<file path="config.mk">
export PLATFORM = asap7
export DESIGN_NAME = sm83_adr_seq
export DESIGN_NICKNAME = d
export VERILOG_FILES = /design/src/rtl/sm83_adr_pkg.sv /design/src/rtl/sm83_adr_incdec.sv /design/src/rtl/sm83_adr_seq.sv
export SDC_FILE = /design/constraint.sdc
export NUM_CORES = 1
export LEC_CHECK = 0
export BUFFER_PORTS_ARGS = -buffer_cell BUFx2_ASAP7_75t_R
export CAP_MARGIN = 20
export CORE_MARGIN = 1
export CORE_UTILIZATION = 35
export CORNER = WC
export CTS_CLUSTER_DIAMETER = 20
export CTS_CLUSTER_SIZE = 30
export DETAILED_ROUTE_END_ITERATION = 8
export PLACE_DENSITY_LB_ADDON = 0.25
export REMOVE_ABC_BUFFERS = 1
export SYNTH_ARGS = -nofsm -noshare
export SYNTH_HDL_FRONTEND = slang
export SYNTH_SLANG_ARGS = --single-unit
export TNS_END_PERCENT = 5
</file>
<file path="constraint.sdc">
# times in ps, capacitances in fF
create_clock -name clk -period 720 [get_ports clk]
set_input_delay 36 -clock clk [delete_from_list [all_inputs] [get_ports clk]]
set_output_delay 36 -clock clk [all_outputs]
set_load 1 [all_outputs]
</file>
<file path="src/rtl/sm83_adr_pkg.sv">
// ---------------------------------------------------------------------------
// sm83_adr_pkg
// Shared definitions for the SM83 address latch / burst sequencer.
//   burst_state_e : burst sequencer state (IDLE, RUN)
//   INCDEC_MAX_W  : widest address the incdec() reference function handles
//   INCDEC_GRP_W  : carry-lookahead group width used by sm83_adr_incdec
//   incdec()      : behavioural +/-1 with carry-in, returns {wrap, result};
//                   the lookahead sub-module must agree with it bit for bit
// ---------------------------------------------------------------------------
package sm83_adr_pkg;

    typedef enum logic {
        IDLE = 1'b0,
        RUN  = 1'b1
    } burst_state_e;

    localparam int unsigned INCDEC_MAX_W = 32;
    localparam int unsigned INCDEC_GRP_W = 4;

    // Width-generic reference: only the low 'width' bits of value are used.
    function automatic logic [INCDEC_MAX_W:0] incdec(
        input logic [INCDEC_MAX_W-1:0] value,
        input int unsigned             width,
        input logic                    dec,
        input logic                    cy
    );
        logic [INCDEC_MAX_W-1:0] mask;
        logic [INCDEC_MAX_W-1:0] v;
        logic [INCDEC_MAX_W-1:0] r;
        logic                    wrap;
        mask = (width >= INCDEC_MAX_W) ? '1
             : ((INCDEC_MAX_W'(1) << width) - INCDEC_MAX_W'(1));
        v = value & mask;
        if (!cy) begin
            r    = v;
            wrap = 1'b0;
        end else if (dec) begin
            r    = (v - INCDEC_MAX_W'(1)) & mask;
            wrap = (v == '0);
        end else begin
            r    = (v + INCDEC_MAX_W'(1)) & mask;
            wrap = (v == mask);
        end
        return {wrap, r};
    endfunction

endpackage

</file>
<file path="src/rtl/sm83_adr_incdec.sv">
// ---------------------------------------------------------------------------
// sm83_adr_incdec
// Combinational +/-1 incrementer with grouped carry lookahead.
//   val_i  [W] : value to adjust
//   dec_i      : 1 = decrement, 0 = increment
//   cy_i       : carry-in / enable; 0 passes val_i through unchanged
//   res_o  [W] : adjusted value, modulo 2^W
//   wrap_o     : carry (inc) or borrow (dec) out of the MSB
// A decrement is an increment on complemented bits: bit i flips when every
// lower bit is 1 (inc) or 0 (dec). Bits are XORed with dec_i so both cases
// reduce to "all lower adjusted bits are 1". Each group of INCDEC_GRP_W bits
// produces one enable (AND of its adjusted bits); group carries chain across
// those enables and ripple only inside a group.
// ---------------------------------------------------------------------------
module sm83_adr_incdec
    import sm83_adr_pkg::*;
#(
    parameter int unsigned W = 16
) (
    input  logic [W-1:0] val_i,
    input  logic         dec_i,
    input  logic         cy_i,
    output logic [W-1:0] res_o,
    output logic         wrap_o
);

    localparam int GRP = int'(INCDEC_GRP_W);
    localparam int NG  = (int'(W) + GRP - 1) / GRP;
    localparam int PW  = NG * GRP;

    logic [PW-1:0] t_pad;   // complement-adjusted bits, padded with ones
    logic [PW-1:0] c_pad;   // carry into each bit position
    logic [NG-1:0] grp_en;  // group passes a carry straight through
    logic [NG:0]   grp_cy;  // carry into each group

    always_comb begin
        // NOTE: every combinationally assigned variable gets a default first,
        // so no path through the block can leave it unassigned (latch).
        t_pad        = '1;
        t_pad[W-1:0] = val_i ^ {W{dec_i}};
        grp_en       = '0;
        grp_cy       = '0;
        c_pad        = '0;

        for (int g = 0; g < NG; g++) begin
            grp_en[g] = &t_pad[g*GRP +: GRP];
        end

        grp_cy[0] = cy_i;
        for (int g = 0; g < NG; g++) begin
            grp_cy[g+1] = grp_cy[g] & grp_en[g];
        end

        for (int g = 0; g < NG; g++) begin
            c_pad[g*GRP] = grp_cy[g];
            for (int b = 1; b < GRP; b++) begin
                c_pad[g*GRP+b] = c_pad[g*GRP+b-1] & t_pad[g*GRP+b-1];
            end
        end

        res_o  = val_i ^ c_pad[W-1:0];
        // Padding bits are ones, so the last group carry is the true MSB carry.
        wrap_o = grp_cy[NG];
    end

endmodule

</file>
<file path="src/rtl/sm83_adr_seq.sv">
// ---------------------------------------------------------------------------
// sm83_adr_seq
// SM83 address latch (AL) with +/-1 incrementer, forced-high-byte load and
// an autonomous burst sequencer for block-copy transfers.
// AL, the burst FSM and its counter all update on the falling clock edge.
// Ports:
//   clk, reset            : core clock, synchronous active-high reset
//   ain         [ADR_W]   : address bus input
//   aout        [ADR_W]   : current AL value
//   apin        [ADR_W]   : value AL takes at the next falling edge (pins)
//   ctl_al_we             : load AL (IDLE only)
//   ctl_al_hi_ff          : force upper HI_W bits to ones on a plain load
//   ctl_inc_dec           : 1 = decrement, 0 = increment
//   ctl_inc_cy            : incrementer enable / carry-in
//   ctl_inc_oe            : load the incrementer result instead of ain
//   burst_start           : start a burst at ain (IDLE, burst_len != 0)
//   burst_len   [CNT_W]   : number of addresses in the burst
//   burst_hold            : pause a running burst (optional feature)
//   burst_busy            : burst in progress
//   burst_done            : one-cycle pulse after the last burst address
//   inc_wrap              : carry/borrow out of the incrementer MSB
// Build option: define SM83_ADR_BURST_HOLD_EN to make burst_hold freeze a
// running burst; otherwise burst_hold is ignored.
// ---------------------------------------------------------------------------
module sm83_adr_seq
    import sm83_adr_pkg::*;
#(
    parameter int unsigned ADR_W = 16,
    parameter int unsigned HI_W  = 8,
    parameter int unsigned CNT_W = 8
) (
    input  logic             clk,
    input  logic             reset,
    input  logic [ADR_W-1:0] ain,
    output logic [ADR_W-1:0] aout,
    output logic [ADR_W-1:0] apin,
    input  logic             ctl_al_we,
    input  logic             ctl_al_hi_ff,
    input  logic             ctl_inc_dec,
    input  logic             ctl_inc_cy,
    input  logic             ctl_inc_oe,
    input  logic             burst_start,
    input  logic [CNT_W-1:0] burst_len,
    input  logic             burst_hold,
    output logic             burst_busy,
    output logic             burst_done,
    output logic             inc_wrap
);

    burst_state_e     state_q;
    logic [CNT_W-1:0] cnt_q;
    logic             dir_q;
    logic             busy_q;
    logic             done_q;
    logic [ADR_W-1:0] al_q;
    logic [ADR_W-1:0] al_d;

    logic             hold_eff;
    logic             start_ok;
    logic             run_step;
    logic             inc_dec;
    logic             inc_cy;
    logic [ADR_W-1:0] inc_res;
    logic [ADR_W-1:0] load_val;

`ifdef SM83_ADR_BURST_HOLD_EN
    assign hold_eff = burst_hold;
`else
    logic unused_burst_hold;
    assign unused_burst_hold = burst_hold;
    assign hold_eff          = 1'b0;
`endif

    assign start_ok = (state_q == IDLE) && burst_start && (burst_len != '0);
    // A running burst advances only while more than one address remains.
    assign run_step = (state_q == RUN) && (cnt_q > CNT_W'(1)) && !hold_eff;

    // While bursting, the incrementer follows the latched direction and is
    // enabled exactly on stepping cycles, so inc_wrap reports burst wraps.
    always_comb begin
        inc_dec = ctl_inc_dec;
        inc_cy  = ctl_inc_cy;
        if (state_q == RUN) begin
            inc_dec = dir_q;
            inc_cy  = run_step;
        end
    end

    sm83_adr_incdec #(
        .W (ADR_W)
    ) u_incdec (
        .val_i  (al_q),
        .dec_i  (inc_dec),
        .cy_i   (inc_cy),
        .res_o  (inc_res),
        .wrap_o (inc_wrap)
    );

    // Plain load: incrementer result wins over the forced high field.
    always_comb begin
        load_val = ctl_inc_oe ? inc_res : ain;
        if (!ctl_inc_oe && ctl_al_hi_ff) begin
            load_val[ADR_W-1 -: HI_W] = '1;
        end
    end

    // Next AL is computed combinationally because it also drives the pins.
    always_comb begin
        al_d = al_q;
        if (reset) begin
            al_d = '0;
        end else if (state_q == IDLE) begin
            if (start_ok) begin
                al_d = ain;
            end else if (ctl_al_we) begin
                al_d = load_val;
            end
        end else if (run_step) begin
            al_d = inc_res;
        end
    end

    always_ff @(negedge clk) begin
        // NOTE: sequential state uses non-blocking assignments so every
        // register samples the pre-edge values regardless of block order.
        if (reset) begin
            al_q <= '0;
        end else begin
            al_q <= al_d;
        end
    end

    // Burst FSM with registered busy/done outputs.
    always_ff @(negedge clk) begin
        if (reset) begin
            state_q <= IDLE;
            cnt_q   <= '0;
            dir_q   <= 1'b0;
            busy_q  <= 1'b0;
            done_q  <= 1'b0;
        end else begin
            done_q <= 1'b0;
            case (state_q)
                IDLE: begin
                    if (start_ok) begin
                        state_q <= RUN;
                        cnt_q   <= burst_len;
                        dir_q   <= ctl_inc_dec;
                        busy_q  <= 1'b1;
                    end
                end
                RUN: begin
                    if (!hold_eff) begin
                        if (cnt_q > CNT_W'(1)) begin
                            cnt_q <= cnt_q - CNT_W'(1);
                        end else begin
                            // Last address stays on AL for the done cycle.
                            state_q <= IDLE;
                            cnt_q   <= '0;
                            busy_q  <= 1'b0;
                            done_q  <= 1'b1;
                        end
                    end
                end
                default: begin
                    state_q <= IDLE;
                    busy_q  <= 1'b0;
                end
            endcase
        end
    end

    assign aout       = al_q;
    assign apin       = al_d;
    assign burst_busy = busy_q;
    assign burst_done = done_q;

endmodule
</file>
# Yosys cells after proc, flatten, opt, wreduce, memory -nomap -nowiden
# Cells that the tools add are included.
# totals
ff_bits	28
in_bits	33
elab_cells	61
# classes
n_addsub	1
magnitude_cmp	1
n_eq_ne	2
n_mux	19
bitwise_logic	19
n_reduce_logical	13
# op_table
operator	n
2-to-1 mux 16 bit	6
bitwise XOR 16 bit	2
2-to-1 mux 8 bit	3
AND 1 bit	16
case mux 8 bit (2 select lines)	1
AND reduction 4 bit	4
greater-than comparator 8 x 1 -> 1 bit, second input constant	1
nonzero test 8 bit	1
subtractor 8 x 1 -> 8 bit, second input constant	1
2-to-1 mux 1 bit	7
logical AND 1 bit	4
inequality test 2 bit, second input constant	2
case mux 1 bit (2 select lines)	2
AND reduction 2 bit	2
OR reduction 2 bit	1
logical NOT 1 bit	1
NOT 1 bit	1

# Logic depth before layout (Yosys ltp)
# Gate-level depths: netlist of the first run.
# logic_depth
word_depth	16
depth_mapped	10

# Cells and area by module
# Synthesis of the first run repeated with hierarchy kept, for this count alone.
# unflattened
cells_unflattened	377
hier_area_um2	44.119
# by_module_without_submodules
mod	instances	cells_per_inst	area_each_um2	seq_area_each_um2
sm83_adr_seq	1	295	34.890	8.165
sm83_adr_incdec	1	82	9.229	0.000

==> out/qor.txt, run 1 <==
final setup fails -> 23
Non-Filler Instances -> 571
Core ar. -> 113 um^2
first-pass GRT wire length -> 1.83 mm
post-route ant nets -> 0
Worst-path clk slew -> 41 ps
worst stage delay on the critical path -> 133 ps
final instance area -> 55.1 um^2
asr flop ratio synth -> 0%
R2R cell count -> 10
Via Count -> 4,035
Die Span Y -> 12.8 um
Worst Path Arrival -> 997 ps
Initial Util -> 36.0%
drt wl/cell -> 2.04 um
Hold Fails Final Rpt -> 0
CP Cell Sequence -> AND2x4, OR5x1, BUFx3, AO21x2, OR5x1, OA211x2, OAI21x1, AOI21x1, BUFx3
Max Cap Viol -> 0
HPWL after DPL -> 920 um
hold-fix buffers at CTS -> 0
CP Class -> reg2out
Yosys top cell by area -> DFFLQNx1
Min Hold Slack -> 119 ps
Residual DRC -> 0
CP Launch Type -> flip-flop
dominant synthesized flop cell -> DFFLQNx1
Critical Path End Type -> output port
setup slack, reg-to-reg -> 148 ps
CTS Buf Count -> 3
family with the most delay on the worst path -> simple AND/OR/NAND/NOR gates
H-tree Lvls -> 1
Clk Latency, worst-skew pair -> 93 ps
status -> finished, violations left
# port buffers -> 66
Synth Area per Inst -> 0.116 um^2
min-delay src -> burst_busy
Fillers -> 618
Mapped Area -> 40.5 um^2
Mapped Cells -> 350
worst setup margin -> -313 ps
r2r startpoint -> state_q
# rows -> 39
failing checks -> negative setup slack
hold path cells -> 2
clk_skew -> 4.11 ps
Ports -> 68
share of the yosys chip area belonging to registers -> 20.2%
routed wire length -> 1.16 mm
leakage power -> 716 nW
synth cell count leaders -> AO21x1, OA21x2, BUFx2, DFFLQNx1
Final Max Slew Viols -> 0
Slowest-stage cell, CP -> DFFLQNx2
vias in the first global route -> 3,829
gr usage total -> 8.56%
largest net degree at the start of global routing -> 30
CTS tree -> done
root buf cell -> BUFx4
worst vdd ir -> 1.24 mV
Worst-Margin Slew -> 154 ps
RSZ-0062 raised after global routing -> yes
Distinct cells, synth -> 35
Layout area overhead -> 36.0%
leading post-synthesis cells by cell area -> DFFLQNx1, OA21x2, AO21x1
cell count after placement -> 565
Yosys Warn Count -> 1
1st-pass router iterations -> 4
pre-CTS setup slack -> -226 ps
Yosys reg bits -> 28
vias per cell -> 7.07
Die Wd -> 12.8 um
ratio of cells with drive above 1 in the final layout -> 60.0%
placed cell area -> 53.2 um^2
Hold Path Class -> reg2reg
WHS Endpoint -> burst_busy
RR Endpoint -> aout[6]
worst-case clock buffer depth -> 2
slew margin rel. -> 51.9%
crit path buf inv count -> 2
Req. time, crit path -> 684 ps
# diodes -> 0
Crit Path Max Fanout -> 7
PD cells -> 3100 nW/um^2
share of the synthesized area in the top cell type -> 20.2%
RD Place Congestion -> 0.586
dominant cell by count in the synthesized netlist -> AO21x1
clock net sink count -> 28
fin nets -> 527
die area -> 163 um^2
grt ovf -> 0
DRT iter0 DRCs -> 75
## report_power, final
| part | switching [mW] | internal [mW] | leakage (nW) |
|---|---|---|---|
| clock network | 0.0122 | 0.00793 | 6.84 |
| logic | 0.0456 | 0.0574 | 629 |
| registers | 0.00447 | 0.0426 | 80.0 |
| total | 0.0623 | 0.108 | 716 |
## layer usage
metal / track usage, % / routed length [um] / share of wire, % / up-vias
M1: - / - / - / 1571
M4: 2.38 / 122 / 10 / 27
M7: 0 / 0 / 0 / -
M3: 18.8 / 597 / 51 / 260
M5: 0.953 / 17 / 1.5 / 0
M6: 0 / 0 / 0 / 0
M2: 19.1 / 426 / 37 / 2177
## per-stage QoR
| stage | util, % | power, mW | setup TNS [ps] |
|---|---|---|---|
| after floorplan | - | 0.112 | -7556 |
| after global placement | 47.3 | 0.146 | -5793 |
| after detailed placement | 47.3 | 0.147 | -5981 |
| after CTS | 48.6 | 0.170 | -5119 |
| after global routing | 49.0 | 0.177 | -5419 |
| final | 49.0 | 0.171 | -5105 |
## flip-flops by register name, summed over array words and instances, names as in the netlist
name / flops
aout: 16
dir_q: 1
cnt_q: 8
burst_done: 1
state_q: 1
burst_busy: 1
## worst reg2reg max path, delay by kind of cell, from the launching register on
| kind | cells | stage delay (ps) |
|---|---|---|
| and+or+nand+nor | 3 | 195 |
| AOI/OAI and AO/OA | 4 | 143 |
| DFF | 1 | 133 |
| buffers and inverters | 3 | 89 |
## cell usage in the layout (no fill, tap or decap), drive strengths merged, types with 2 or more instances in the layout
| cell | Yosys | final |
|---|---|---|
| AO22 | 8 | 8 |
| OR5 | 3 | 3 |
| AND5 | 2 | 2 |
| AND3 | 14 | 14 |
| INV | 25 | 25 |
| XNOR2 | 17 | 17 |
| DFFLQN | 28 | 28 |
| NOR2 | 9 | 9 |
| OR3 | 10 | 10 |
| AOI21 | 16 | 16 |
| OR2 | 2 | 2 |
| AO21 | 40 | 40 |
| AO222 | 5 | 5 |
| NAND2 | 19 | 19 |
| AOI211 | 2 | 2 |
| AO32 | 3 | 3 |
| AND2 | 21 | 21 |
| OR4 | 5 | 5 |
| BUF | 30 | 173 |
| OA211 | 22 | 22 |
| AND4 | 13 | 13 |
| AO221 | 6 | 6 |
| OAI21 | 5 | 5 |
| OA21 | 39 | 39 |
| OA22 | 3 | 3 |
## logic make-up (layout without fill, tap and decap cells)
logic type	count (synthesis)	in the layout	synth area share, %
DFF	28	28	20.2
buffers and inverters	55	198	9.00
AOI/OAI and AO/OA	151	151	41.3
xor gates and xnor gates	17	17	6.84
and+or+nand+nor	99	99	22.7
## repair_timing
action	4_1_cts	5_1_grt
setup buffers	2	0
pin swaps	7	3
gates resized for setup	44	14
setup endpoints to repair	40	34
## final cells by class
type / instances / area [um^2] / share of cell area (%)
tap: 78 / 2.27 / 4.13
sequential: 28 / 8.21 / 14.9
clock buffer: 4 / 0.423 / 0.767
timing repair buffer: 169 / 14.0 / 25.3
multi-input combinational: 267 / 28.9 / 52.4
inverter: 25 / 1.39 / 2.51
## worst max path at each step
stage | endpoint | from | slack, ps | cells past startpoint
after floorplan | apin[13] | state_q | -354 | 7
after global placement | apin[7] | state_q | -221 | 9
after detailed placement | apin[8] | state_q | -226 | 8
after CTS | apin[8] | state_q | -312 | 8
after global routing | apin[6] | state_q | -328 | 10
final | apin[6] | state_q | -313 | 9
(Power assumes the default switching activity.)
==> run 2: changes to the inputs <==
==> constraint.sdc (replaced) <==
# times in ps, capacitances in fF
create_clock -name clk -period 1280 [get_ports clk]
set_input_delay 64 -clock clk [delete_from_list [all_inputs] [get_ports clk]]
set_output_delay 64 -clock clk [all_outputs]
set_load 1 [all_outputs]
==> out/qor.txt, run 2 (synthesis gave the netlist of run 1 again) <==
combinational power share -> 55.3% (-5.3 points)
post-layout util -> 42.5% (-6.5 points)
fin nets -> 448 (-15%)
worst-case clock buffer depth -> 2 (unchanged)
Clk Latency, worst-skew pair -> 95 ps (+2 ps)
root buf cell -> BUFx4
Die Wd -> 12.8 um (unchanged)
status -> finished, violations left
Sequential Power Share -> 31.5% (+3.9 points)
1st-pass router iterations -> 3 (-1)
largest net degree at the start of global routing -> 43 (+43%)
# diodes -> 0 (unchanged)
Residual DRC -> 0 (unchanged)
Core ar. -> 113 um^2 (unchanged)
drt wl/cell -> 2.22 um (+8.9%)
die area -> 163 um^2 (unchanged)
leading cell type in the layout, fill and taps excluded -> BUFx2
CTS Buf Count -> 3 (unchanged)
Switch Pwr -> 0.0328 mW (-47%)
Power Total -> 0.0866 mW (-49%)
# port buffers -> 66 (unchanged)
failing checks -> negative setup slack
first-pass GRT wire length -> 1.74 mm (-5.1%)
worst setup margin -> -78.8 ps (+234 ps)
hold-fix buffers at CTS -> 0 (unchanged)
Min Hold Slack -> 120 ps (+1.28 ps)
# rows -> 39 (unchanged)
Crit Path Max Fanout -> 5 (-2)
HPWL after DPL -> 786 um (-15%)
Critical Path End Type -> output port
Int Power -> 0.0532 mW (-51%)
RSZ-0062 raised after global routing -> yes
H-tree Lvls -> 1 (unchanged)
leakage power -> 567 nW (-21%)
DRT iter0 DRCs -> 74 (-1.3%)
Worst-Margin Slew -> 219 ps (+64.5 ps)
Worst-path clk slew -> 43 ps (+2 ps)
Die Span Y -> 12.8 um (unchanged)
Layout area overhead -> 18.0%
final setup fails -> 16 (-30%)
gr usage total -> 8.15% (-0.42 points)
commonest non-fill, non-tap cells in the layout -> BUFx2, AO21x1, OA21x2, DFFLQNx1, OA211x2
Non-Filler Instances -> 492 (-14%)
slew margin rel. -> 31.7% (-20 points)
vias per cell -> 7.41 (+4.9%)
max reg flops -> 16 (unchanged)
clock net sink count -> 28 (unchanged)
worst vdd ir -> 0.793 mV (-36%)
routed wire length -> 1.09 mm (-6.2%)
ratio of cells with drive above 1 in the final layout -> 50.2% (-9.8 points)
Worst Path Arrival -> 1295 ps (+298 ps)
CTS tree -> done
cell count after placement -> 481 (-15%)
Req. time, crit path -> 1216 ps (+532 ps)
vias in the first global route -> 3,524 (-8.0%)
Hold Fails Final Rpt -> 0 (unchanged)
Ports -> 68 (unchanged)
clk_skew -> 6.46 ps (+2.36 ps)
Initial Util -> 36.0% (unchanged)
Via Count -> 3,647 (-9.6%)
Hold Path Class -> reg2reg
post-route ant nets -> 0 (unchanged)
grt ovf -> 0 (unchanged)
CP Launch Type -> flip-flop
Max Cap Viol -> 0 (unchanged)
Final Max Slew Viols -> 0 (unchanged)
total negative slack -> -934 ps (+4171 ps)
CP Class -> reg2out
PD cells -> 1810 nW/um^2 (-42%)
clock network fraction of total power -> 13.2% (+1.4 points)
RD Place Congestion -> 0.571 (-2.6%)
sw frac -> 37.9% (+1.5 points)
[run 2: cell types whose count changed in the layout (fill, tap and decap cells not counted), moves of 2 or more]
cell | previous run | this run
BUFx3 | 32 | 11
INVx1 | 14 | 21
DFFLQNx1 | 25 | 27
BUFx2 | 122 | 77
DFFLQNx2 | 3 | 1
INVx2 | 7 | 3
BUFx6f | 13 | 1
INVx3 | 2 | 0
[run 2: power groups by stage]
stage | Clock [mW] | Combinational, mW | Sequential, mW
after global placement | 0 | 0.0462 | 0.0280
final | 0.0114 | 0.0479 | 0.0273
after floorplan | 0 | 0.0347 | 0.0284
after global routing | 0.0122 | 0.0504 | 0.0275
after detailed placement | 0 | 0.0464 | 0.0280
after CTS | 0.0117 | 0.0478 | 0.0273
[run 2: worst paths after layout]
| kind | cells after the start | to | start | slack (ps) |
|---|---|---|---|---|
| max | 9 | apin[9] | state_q | -79 |
| min | 2 | burst_busy | burst_busy | 120 |
| max reg2reg | 8 | aout[9] | state_q | 736 |
| min reg2reg | 2 | burst_busy | burst_busy | 120 |
[run 2: per-layer routing]
metal | wire (um) | global-route usage (%) | vias up
M1 | - | - | 1419
M2 | 439 | 19.3 | 1973
M3 | 536 | 17.0 | 228
M4 | 100 | 2.23 | 27
M5 | 16 | 0.803 | 0
M6 | 0 | 0 | 0
M7 | 0 | 0 | -
[run 2: stage by stage]
stage / cell area, um^2 / setup WS (ps)
finish: 47.8 / -78.8
global placement: 46.5 / -21.9
global route: 47.8 / -92.3
floorplan: 38.1 / -102
CTS: 47.8 / -76.4
detailed placement: 46.5 / -25.9
[run 2: final cells by class]
class / count / area (um^2)
multi-input cells: 268 / 29.0
flip-flops and latches: 28 / 8.18
clock buffers: 4 / 0.423
fillers: 643 / 64.8
repair buffers: 89 / 6.72
inverters: 25 / 1.21
well taps: 78 / 2.27
[run 2: worst max-delay path, stage by stage, from the launching register on]
cell	delay (ps)
DFFLQNx2	121
INVx6	22
AND2x4	35
OR5x1	91
AO221x2	78
NOR2x1	26
XNOR2x2	57
AO222x2	63
OA21x2	39
BUFx3	28
[run 2: what timing repair did]
item,4_1_cts,5_1_grt
setup endpoints to repair,17,16
setup buffers,7,0
cloned,1,0
pin swaps,17,8
gates resized for setup,12,3
==> run 3: changes to the inputs <==
--- a/config.mk
+++ b/config.mk
@@ -15,6 +15,7 @@
 export DETAILED_ROUTE_END_ITERATION = 8
 export PLACE_DENSITY_LB_ADDON = 0.25
 export REMOVE_ABC_BUFFERS = 1
+export SKIP_LAST_GASP = 1
 export SYNTH_ARGS = -nofsm -noshare
 export SYNTH_HDL_FRONTEND = slang
 export SYNTH_SLANG_ARGS = --single-unit
==> out/qor.txt, run 3 (synthesis gave the netlist of run 1 again) <==
status -> finished, violations left
failing checks -> negative setup slack
CP Class -> reg2out
gr usage total -> 8.14% (about the same)
grt ovf -> 0 (unchanged)
clk_skew -> 6.73 ps (+0.269 ps)
leakage power -> 563 nW (-0.68%)
vias per cell -> 7.56 (+2.0%)
RSZ-0062 raised after global routing -> yes
ratio of cells with drive above 1 in the final layout -> 49.9% (-0.36 points)
Clk Latency, worst-skew pair -> 95 ps (about the same)
drt wl/cell -> 2.22 um (-0.11%)
worst-case clock buffer depth -> 2 (unchanged)
CP Launch Type -> flip-flop
cell count after placement -> 481 (unchanged)
first-pass GRT wire length -> 1.74 mm (about the same)
Initial Util -> 36.0% (unchanged)
total negative slack -> -960 ps (-26.1 ps)
worst stage delay on the critical path -> 121 ps (about the same)
Core ar. -> 113 um^2 (unchanged)
leading cell type in the layout, fill and taps excluded -> BUFx2
root buf cell -> BUFx4
clock net sink count -> 28 (unchanged)
Non-Filler Instances -> 493 (+0.20%)
crit path buf inv count -> 2 (unchanged)
post-route ant nets -> 0 (unchanged)
CP Cell Sequence -> INVx6, AND2x4, OR5x1, AO221x2, NOR2x1, XNOR2x2, AO222x2, OA21x2, BUFx3
Ports -> 68 (unchanged)
Die Wd -> 12.8 um (unchanged)
Worst-path clk slew -> 43 ps (about the same)
Hold Path Class -> reg2reg
die area -> 163 um^2 (unchanged)
Hold Fails Final Rpt -> 0 (unchanged)
Layout area overhead -> 17.8%
H-tree Lvls -> 1 (unchanged)
vias in the first global route -> 3,523 (-0.028%)
RD Place Congestion -> 0.571 (unchanged)
Final Max Slew Viols -> 0 (unchanged)
commonest non-fill, non-tap cells in the layout -> BUFx2, AO21x1, OA21x2, DFFLQNx1, OA211x2
Die Span Y -> 12.8 um (unchanged)
Residual DRC -> 0 (unchanged)
max reg flops -> 16 (unchanged)
Via Count -> 3,726 (+2.2%)
CTS Buf Count -> 3 (unchanged)
Crit Path Max Fanout -> 5 (unchanged)
fin nets -> 449 (+0.22%)
# diodes -> 0 (unchanged)
routed wire length -> 1.09 mm (about the same)
HPWL after DPL -> 786 um (unchanged)
# port buffers -> 66 (unchanged)
Max Cap Viol -> 0 (unchanged)
Worst-Margin Slew -> 218 ps (-0.559 ps)
PD cells -> 1810 nW/um^2 (about the same)
CTS tree -> done
largest net degree at the start of global routing -> 43 (unchanged)
slew margin rel. -> 31.9% (+0.17 points)
post-layout util -> 42.4% (-0.078 points)
1st-pass router iterations -> 4 (+1)
Slowest-stage cell, CP -> DFFLQNx2
# rows -> 39 (unchanged)
Worst Path Arrival -> 1294 ps (about the same)
worst setup margin -> -78.2 ps (+0.630 ps)
DRT iter0 DRCs -> 87 (+18%)
family with the most delay on the worst path -> compound AO/OA/AOI/OAI gates
final setup fails -> 16 (unchanged)
Req. time, crit path -> 1216 ps (about the same)
Critical Path End Type -> output port
worst vdd ir -> 0.790 mV (-0.39%)
[run 3: changes by cell type in the layout (fill, tap and decap cells not counted), sizes merged]
cell | before | now
BUF | 93 | 94
[run 3: worst paths after layout]
| path | slack, ps | start | endpoint | cells after the start |
|---|---|---|---|---|
| setup / recovery | -78 | state_q | apin[9] | 9 |
| hold / removal | 120 | burst_busy | burst_busy | 2 |
| setup reg to reg | 712 | state_q | aout[13] | 9 |
| hold reg to reg | 120 | burst_busy | burst_busy | 2 |
[run 3: where the power goes]
part / leakage, nW / total, mW / switching, mW / internal (mW)
Sequential: 78.9 / 0.0272 / 0.00324 / 0.0239
Clock: 6.84 / 0.0114 / 0.00692 / 0.00446
Combinational: 477 / 0.0478 / 0.0226 / 0.0246
Total: 563 / 0.0864 / 0.0328 / 0.0530
[run 3: per-stage QoR]
step	hold slack (ps)	instance area [um^2]	power (mW)	setup slack [ps]
after detailed placement	121	46.5	0.0744	-25.9
after floorplan	115	38.1	0.0631	-102
after global routing	125	47.7	0.0899	-90.1
after global placement	120	46.5	0.0741	-21.9
after CTS	121	47.6	0.0864	-76.4
final	120	47.7	0.0864	-78.2
[run 3: cell type report]
cell class / count / area [um^2]
fill: 643 / 64.9
multi-input combinational: 268 / 28.9
sequential: 28 / 8.18
timing repair buffer: 90 / 6.71
tap: 78 / 2.27
inverter: 25 / 1.21
clock buffer: 4 / 0.423
[run 3: per-layer routing]
layer  track usage (%)  share of wire (%)  wire, um  vias up
M7                   0                  0         0        -
M6                   0                  0         0        0
M5               0.803                1.5        16        0
M4                2.23                 10       111       27
M3                17.0                 49       538      258
M2                19.3                 39       426     2020
M1                   -                  -         -     1421
[run 3: repair_timing]
item	in CTS	in global routing
gates resized for setup	5	2
cloned	1	0
setup buffers	7	1
hold buffers	0	0
pin swaps	8	7
setup endpoints to repair	17	16
[run 3: tightest hold or removal path: stages (launching register included)]
cell and delay (ps):
DFFLQNx1 99, NOR2x1 20, OA21x2 30
